`src/rtl/pipe_pkg.sv`:
```
// pipe_pkg: shared pipeline types and constants for the fetch stage and later pipeline registers.
package pipe_pkg;
    typedef enum logic [1:0] {BOOT = 2'd0, RUN = 2'd1, HALT = 2'd2} fetch_state_t;
    localparam logic [31:0] DEFAULT_RESET_PC = 32'h0000_0064;
    localparam int INSN_W = 32;
    localparam logic [INSN_W-1:0] NOP = 32'h0000_0000;
endpackage

```
`src/rtl/ifid_reg.sv`:
```
// ifid_reg: IF/ID pipeline register with load, clear-valid and hold; asynchronous reset.
module ifid_reg
    import pipe_pkg::*;
#(
    parameter int XLEN = 32
) (
    input  logic              clk,
    input  logic              rst,
    input  logic              i_ld,
    input  logic              i_clr,
    input  logic [INSN_W-1:0] i_inst,
    input  logic [XLEN-1:0]   i_pc,
    output logic [INSN_W-1:0] o_inst,
    output logic [XLEN-1:0]   o_pc,
    output logic              o_valid
);
    logic [INSN_W-1:0] r_inst;
    logic [XLEN-1:0]   r_pc;
    logic              r_valid;

    always_ff @(posedge clk or posedge rst) begin
        if (rst) begin
            r_inst  <= NOP;
            r_pc    <= '0;
            r_valid <= 1'b0;
        end else if (i_ld) begin
            r_inst  <= i_inst;
            r_pc    <= i_pc;
            r_valid <= 1'b1;
        end else if (i_clr) begin
            r_valid <= 1'b0;
        end
    end

    assign o_inst  = r_inst;
    assign o_pc    = r_pc;
    assign o_valid = r_valid;
endmodule

```
`src/rtl/fetch_stage.sv`:
```
// fetch_stage: PC, instruction fetch and IF/ID capture with stall/flush/redirect/halt and fault detection.
// Optional FETCH_PERF_EN enables the perf_fetched / perf_bubbles counters (tied to 0 otherwise).
module fetch_stage
    import pipe_pkg::*;
#(
    parameter int              XLEN       = 32,
    parameter int              IMEM_DEPTH = 64,
    parameter logic [XLEN-1:0] RESET_PC   = XLEN'(DEFAULT_RESET_PC)
) (
    input  logic              clk,
    input  logic              rst,
    input  logic              stall,
    input  logic              flush,
    input  logic              redirect,
    input  logic [XLEN-1:0]   redirect_pc,
    input  logic              halt,
    input  logic              resume,
    output logic [XLEN-1:0]   imem_addr,
    input  logic [INSN_W-1:0] imem_rdata,
    output logic [XLEN-1:0]   pc,
    output logic [INSN_W-1:0] dinst,
    output logic [XLEN-1:0]   dpc,
    output logic              dvalid,
    output logic              fault,
    output logic [1:0]        state,
    output logic [31:0]       perf_fetched,
    output logic [31:0]       perf_bubbles
);
    fetch_state_t    r_state, w_state_nx;
    logic [XLEN-1:0] r_pc, w_pc_nx;
    logic            r_fault;
    logic            w_run, w_mis, w_oob, w_go, w_ld, w_hold, w_clr, w_set_fault;

    always_ff @(posedge clk or posedge rst) begin
        if (rst) begin
            r_state <= BOOT;
            r_pc    <= RESET_PC;
            r_fault <= 1'b0;
        end else begin
            r_state <= w_state_nx;
            r_pc    <= w_pc_nx;
            r_fault <= r_fault | w_set_fault;
        end
    end

    // Word index out of range means the fetch address lies beyond instruction memory.
    assign w_mis = redirect && (redirect_pc[1:0] != 2'b00);
    assign w_oob = {2'b00, r_pc[XLEN-1:2]} >= XLEN'(IMEM_DEPTH);

    always_comb begin
        w_state_nx = r_state;
        case (r_state)
            BOOT:    w_state_nx = RUN;
            RUN:     w_state_nx = (halt || w_mis || (!redirect && w_oob)) ? HALT : RUN;
            HALT:    w_state_nx = (resume && !r_fault) ? RUN : HALT;
            default: w_state_nx = BOOT;
        endcase
    end

    always_comb begin
        w_run       = r_state == RUN;
        w_go        = w_run && !halt && !w_mis;
        w_set_fault = w_go ? (!redirect && w_oob) : (w_run && !halt && w_mis);
        w_ld        = w_go && !redirect && !w_oob && !flush && !stall;
        w_hold      = w_go && !redirect && !w_oob && !flush && stall;
        w_clr       = (r_state == HALT) || (w_run && !w_ld && !w_hold);
        w_pc_nx     = !w_go              ? r_pc :
                      redirect           ? redirect_pc :
                      (w_oob || stall)   ? r_pc : r_pc + XLEN'(4);
    end

    ifid_reg #(.XLEN(XLEN)) u_ifid (
        .clk     (clk),
        .rst     (rst),
        .i_ld    (w_ld),
        .i_clr   (w_clr),
        .i_inst  (imem_rdata),
        .i_pc    (r_pc),
        .o_inst  (dinst),
        .o_pc    (dpc),
        .o_valid (dvalid)
    );

`ifdef FETCH_PERF_EN
    logic [31:0] r_fetched, r_bubbles;

    always_ff @(posedge clk or posedge rst) begin
        if (rst) begin
            r_fetched <= '0;
            r_bubbles <= '0;
        end else begin
            r_fetched <= r_fetched + {31'd0, w_ld};
            r_bubbles <= r_bubbles + {31'd0, w_run && w_clr};
        end
    end

    assign perf_fetched = r_fetched;
    assign perf_bubbles = r_bubbles;
`else
    assign perf_fetched = '0;
    assign perf_bubbles = '0;
`endif

    assign imem_addr = r_pc;
    assign pc        = r_pc;
    assign fault     = r_fault;
    assign state     = r_state;
endmodule

```
`config.mk`:
```
export PLATFORM = asap7
export DESIGN_NAME = fetch_stage
export DESIGN_NICKNAME = d
export VERILOG_FILES = /design/src/rtl/pipe_pkg.sv /design/src/rtl/ifid_reg.sv /design/src/rtl/fetch_stage.sv
export SDC_FILE = /design/constraint.sdc
export NUM_CORES = 1
export LEC_CHECK = 0
export BUFFER_PORTS_ARGS = -buffer_cell BUFx4_ASAP7_75t_R
export CAP_MARGIN = 20
export CORE_ASPECT_RATIO = 1.2
export CORE_MARGIN = 0.75
export CORE_UTILIZATION = 35
export CORNER = TC
export CTS_CLUSTER_DIAMETER = 40
export DETAILED_ROUTE_END_ITERATION = 10
export PLACE_DENSITY = 0.73
export SETUP_SLACK_MARGIN = 15.0
export SYNTH_ARGS = -nofsm -noshare
export SYNTH_HDL_FRONTEND = slang
export SYNTH_SLANG_ARGS = --single-unit
```
`constraint.sdc`:
```
# times in ps, capacitances in fF
create_clock -name clk -period 960 [get_ports clk]
set_input_delay 192 -clock clk [delete_from_list [all_inputs] [get_ports clk]]
set_output_delay 192 -clock clk [all_outputs]
set_load 3 [all_outputs]
```
==> run summary, run 1 <==
Critical-path cell list -> BUFx4 -> INVx1 -> AND4x1 -> AND5x2 -> BUFx3 -> OA21x2
Area after DPL -> 100 sq um
DRT Pass-1 Iters -> 4
Drt via density -> 5.88
Die ar. -> 269 sq um
Clock H-tree levels -> 3
CTS root buf -> BUFx4
Placer Congestion -> 0.524
Worst Setup Start Kind -> primary input
First-pass GRT wire length -> 2690 um
Core Area -> 220 sq um
Clock Skews -> 5.72 ps
Drt total wl -> 1730 um
VDD IR max -> 804 uV
Ports -> 267
Syn Area/Cell -> 0.134 sq um
Clock-pin slew on the worst setup and hold paths -> 26 ps
Die Width -> 15.1 um
Clock power share -> 0.200
YS warnings -> 1
Worst Path Max Fanout -> 49
Share of layout cells above drive strength 1 -> 0.384
Initial Util -> 0.353
Post_cts resized -> 0
Setup TNS Final -> 0 ps
Fmax -> 1.67 GHz
Max stage delay on crit path -> 121 ps
DP Wirelength -> 1310 um
Crit path required time -> 1010 ps
Hold_ws -> 58.0 ps
Slew Viols, Final -> 0
Gr usage total -> 0.0784
Switching portion of total power -> 0.395
Layout Nets -> 908
HP Class -> reg -> reg
Kind of critical path -> in -> reg
CTS buffer count -> 9
Worst path arrival time -> 650 ps
Maxcap violations -> 0
Clock sink count -> 100
Commonest non-fill, non-tap cells in the layout -> BUFx4, INVx1, DFFASRHQNx1, TIEHIx1, TIELOx1
PortBufs -> 202
P per Cell Area -> 3570 nW/um^2
Int Power -> 0.220 mW
Hold_buf cts -> 0
Post-synth top area share -> 0.489
Cell taking the most area after synthesis -> DFFASRHQNx1
Final Hold Fails -> 0
Number of synthesized register bits -> 100
Main area contributors after synthesis -> DFFASRHQNx1, BUFx2, INVx1
RSZ-0062 raised after global routing -> false
Crit. End Element -> register
CTS Buffer Depth -> 2
Latest clock arrival within the worst-skew pair -> 67 ps
Final ANT Viol Nets -> 0
Seq pwr share -> 0.374
Largest net degree at the start of global routing -> 62
Initial DRC Count -> 125
Vias -> 5656
Reg2reg setup slack -> 538 ps
Register area share after synthesis -> 0.489
NetSw -> 0.144 mW
CP max-delay cell -> AND5x2
Synthesized area -> 77.6 sq um
Final core occ -> 0.464
Actual slew at the worst max-slew pin -> 252 ps
Final min period -> 600 ps
Wire length per cell -> 1.80 um
Leakage -> 88.0 nW
Chip Height -> 17.8 um
Vias in the first global route -> 5375
GR Overflow Total -> 0
Unique masters post-synth -> 31
Finished layout cell area -> 102 sq um
Final Cycle Share -> 0.625
DRC viols -> 0
Rel. slew slack -> 0.211
Post-Syn Instances -> 581
Ant diodes -> 0
Logic gate share of total power -> 0.426
# rows -> 60
Layout area overhead -> 31.3%
Status -> completed
Commonest non-fill, non-tap cell in the layout -> BUFx4
Setup-failing EPs final -> 0
Post-CTS setup buffers -> 0
CTS tree -> built
## cells by family after synthesis
logic type             Yosys count  synth area share
buffers and inverters          237             0.181
and+or+nand+nor                124             0.152
AOI/OAI and AO/OA              118             0.177
DFF                            100             0.489
other                            2           0.00113
## layer usage
layer	wire length (um)	track usage	part of all wire	vias to the layer above
M7	0	0	0	-
M6	0	0	0	0
M5	128	0.0410	0.074	0
M4	189	0.0309	0.11	161
M3	807	0.152	0.47	431
M2	601	0.164	0.35	2958
M1	-	-	-	2106
## through the flow
stage / std cells / setup slack (ps) / total power, mW
floorplan: 743 / 383 / 0.243
global placement: 946 / 289 / 0.294
detailed placement: 946 / 281 / 0.294
CTS: 962 / 358 / 0.366
global route: 962 / 344 / 0.377
finish: 962 / 360 / 0.364
## power groups by stage
stage	combinational, mW	sequential, mW	clock (mW)
4_1_cts	0.156	0.136	0.0745
2_1_floorplan	0.110	0.134	0
6_report	0.155	0.136	0.0729
3_3_place_gp	0.155	0.139	0
3_5_place_dp	0.155	0.139	0
5_1_grt	0.161	0.138	0.0781
## sequential cells by signal, indices dropped and copies added, names as in the netlist
register and cells:
u_ifid.o_inst 32, u_ifid.o_valid 1, fault 1, imem_addr 32
u_ifid.o_pc 32, state 2
## critical path: cells and delay by family
family	cells	cell delay, ps
buffers and inverters	3	226
AOI/OAI and AO/OA	1	36
and+or+nand+nor	2	185
## synthesized netlist by cell type
cell type	n
AND2x2	6
AND3x1	6
AND4x1	8
AND5x1	2
AND5x2	1
AO21x1	8
AO21x2	1
AO22x1	17
AO32x1	7
AOI211x1	3
AOI21x1	2
AOI22x1	6
BUFx2	114
BUFx3	6
BUFx6f	1
DFFASRHQNx1	100
INVx1	116
NAND2x1	14
NOR2x1	28
NOR3x1	4
OA211x2	8
OA21x2	48
OA22x2	4
OAI21x1	7
OAI22x1	7
OR2x2	34
OR3x1	8
OR4x1	8
OR5x1	5
TIEHIx1	1
TIELOx1	1
## final cells by class
class	count	area (sq um)
timing repair buffer	204	20.8
sequential	100	37.9
clock inverter	2	0.175
fill	1149	118
inverter	116	5.10
tie	164	7.17
tap	120	3.50
clock buffer	14	1.65
multi-input combinational	242	25.5
## worst paths after layout
kind                            startpoint         endpoint  depth (start not counted)
max in group asynchronous              rst     imem_addr[5]                          3
min in group asynchronous              rst  u_ifid.o_pc[11]                          2
max reg2reg                   imem_addr[8]   u_ifid.o_pc[0]                          5
min                        u_ifid.o_pc[22]  u_ifid.o_pc[22]                          1
min reg2reg                u_ifid.o_pc[22]  u_ifid.o_pc[22]                          1
max                               redirect   u_ifid.o_pc[0]                          6
Power figures use the tool's default switching activity.
==> run 2, diff against run 1 <==
==> constraint.sdc (replaced) <==
# times in ps, capacitances in fF
create_clock -name clk -period 616 [get_ports clk]
set_input_delay 123.2 -clock clk [delete_from_list [all_inputs] [get_ports clk]]
set_output_delay 123.2 -clock clk [all_outputs]
set_load 3 [all_outputs]
==> run 2 against run 1 <==
Compared with the run above: total power is 56% higher; worst hold slack worse by 0.32 ps; routed wire length decreased by 0.46%.
==> run summary, run 2 (same netlist as run 1, synthesis figures left out) <==
Status -> completed
Placer Congestion -> 0.526 (+0.38%)
Clock-pin slew on the worst setup and hold paths -> 28 ps (+2 ps)
Worst Path Max Fanout -> 34 (-31%)
Maxcap violations -> 0 (unchanged)
Clock Skews -> 5.92 ps (+0.197 ps)
VDD IR max -> 1520 uV (+89%)
Final Hold Fails -> 0 (unchanged)
CTS buffer count -> 9 (unchanged)
Number of fill cells -> 1121 (-2.4%)
Kind of critical path -> in -> reg
Final core occ -> 0.465 (+0.00113)
Reg2reg setup slack -> 200 ps (-339 ps)
Worst Setup Start Kind -> primary input
Drt total wl -> 1720 um (-0.46%)
Share of layout cells above drive strength 1 -> 0.385 (+0.00146)
Drt via density -> 5.86 (-0.28%)
Gr usage total -> 0.0783 (-0.000118)
Leakage -> 88.5 nW (+0.60%)
Ports -> 267 (unchanged)
GR Overflow Total -> 0 (unchanged)
Core Area -> 220 sq um (unchanged)
Final min period -> 438 ps
CTS root buf -> BUFx4
Commonest non-fill, non-tap cells in the layout -> BUFx4, INVx1, DFFASRHQNx1, TIEHIx1, TIELOx1
CTS tree -> built
DP Wirelength -> 1320 um (+0.85%)
Ant diodes -> 0 (unchanged)
RSZ-0062 raised after global routing -> false
Rel. slew slack -> 0.180 (-0.0315)
PortBufs -> 202 (unchanged)
Setup-failing EPs final -> 0 (unchanged)
Initial Util -> 0.353 (unchanged)
Layout Nets -> 910 (+0.22%)
Clock sink count -> 100 (unchanged)
DRC viols -> 0 (unchanged)
Vias -> 5652 (-0.071%)
Crit. End Element -> register
Vias in the first global route -> 5426 (+0.95%)
Final ANT Viol Nets -> 0 (unchanged)
CTS Buffer Depth -> 2 (unchanged)
Die Width -> 15.1 um (unchanged)
Latest clock arrival within the worst-skew pair -> 68 ps (about the same)
Post_cts resized -> 0 (unchanged)
Initial DRC Count -> 118 (-5.6%)
Clock H-tree levels -> 3 (unchanged)
Total power -> 0.568 mW (+56%)
Setup TNS Final -> 0 ps (unchanged)
Final Cycle Share -> 0.711
Die ar. -> 269 sq um (unchanged)
# rows -> 60 (unchanged)
HP Class -> reg -> reg
Hold_buf cts -> 0 (unchanged)
Chip Height -> 17.8 um (unchanged)
Largest net degree at the start of global routing -> 70 (+13%)
Commonest non-fill, non-tap cell in the layout -> BUFx4
First-pass GRT wire length -> 2720 um (+0.89%)
Post-CTS setup buffers -> 0 (unchanged)
Worst path arrival time -> 486 ps (-164 ps)
DRT Pass-1 Iters -> 4 (unchanged)
Slew Viols, Final -> 0 (unchanged)
Wire length per cell -> 1.78 um (-0.67%)
Fmax -> 2.28 GHz
P per Cell Area -> 5560 nW/um^2 (+56%)
Crit path required time -> 664 ps (-345 ps)
Layout area overhead -> 31.6%
Actual slew at the worst max-slew pin -> 263 ps (+10.1 ps)
## run 2: cell count changes in the layout (fill, tap and decap cells not counted), sizes merged
| cell | change |
|---|---|
| INV | +2 |
## run 2: area by class of cell
type                            instances  area [sq um]  share of cell area
Clock buffer                           12          1.47              0.0144
Clock inverter                          4         0.365             0.00357
Inverter                              116          5.10              0.0500
Multi-Input combinational cell        242          25.5               0.250
Sequential cell                       100          37.9               0.371
Tap cell                              120          3.50              0.0343
Tie cell                              164          7.17              0.0703
Timing Repair Buffer                  206          21.0               0.206
## run 2: routing by layer
layer / track usage / vias up / wire length [um]
M5: 0.0412 / 0 / 128
M6: 0 / 0 / 0
M2: 0.173 / 2965 / 624
M3: 0.147 / 422 / 778
M7: 0 / - / 0
M4: 0.0275 / 155 / 187
M1: - / 2110 / -
## run 2: where the power goes
part / internal (mW) / total [mW] / leakage [nW] / switching [mW]
Clock: 0.0475 / 0.113 / 2.29 / 0.0657
Combinational: 0.115 / 0.242 / 69.6 / 0.126
Sequential: 0.177 / 0.213 / 16.6 / 0.0357
Total: 0.340 / 0.568 / 88.5 / 0.227
## run 2: stage by stage
step	std cells	setup WS [ps]	hold WS, ps	area (sq um)
floorplan	743	108	57.2	84.7
global placement	948	130	59.3	100
detailed placement	948	125	59.0	100
CTS	964	196	57.8	102
global route	964	180	58.0	102
finish	964	178	57.7	102
## run 2: worst paths after layout
kind | cells past startpoint | endpoint | startpoint
setup / recovery | 7 | imem_addr[20] | redirect
hold / removal | 1 | u_ifid.o_pc[23] | u_ifid.o_pc[23]
setup reg to reg | 5 | u_ifid.o_inst[22] | imem_addr[8]
hold reg to reg | 1 | u_ifid.o_pc[23] | u_ifid.o_pc[23]
max in group asynchronous | 3 | imem_addr[29] | rst
min in group asynchronous | 2 | u_ifid.o_pc[27] | rst
## run 2: critical path, cell delays in order
cell	delay [ps]
BUFx4	40
INVx1	26
BUFx3	47
NOR3x1	62
NAND2x1	106
AND2x2	44
AO21x2	17
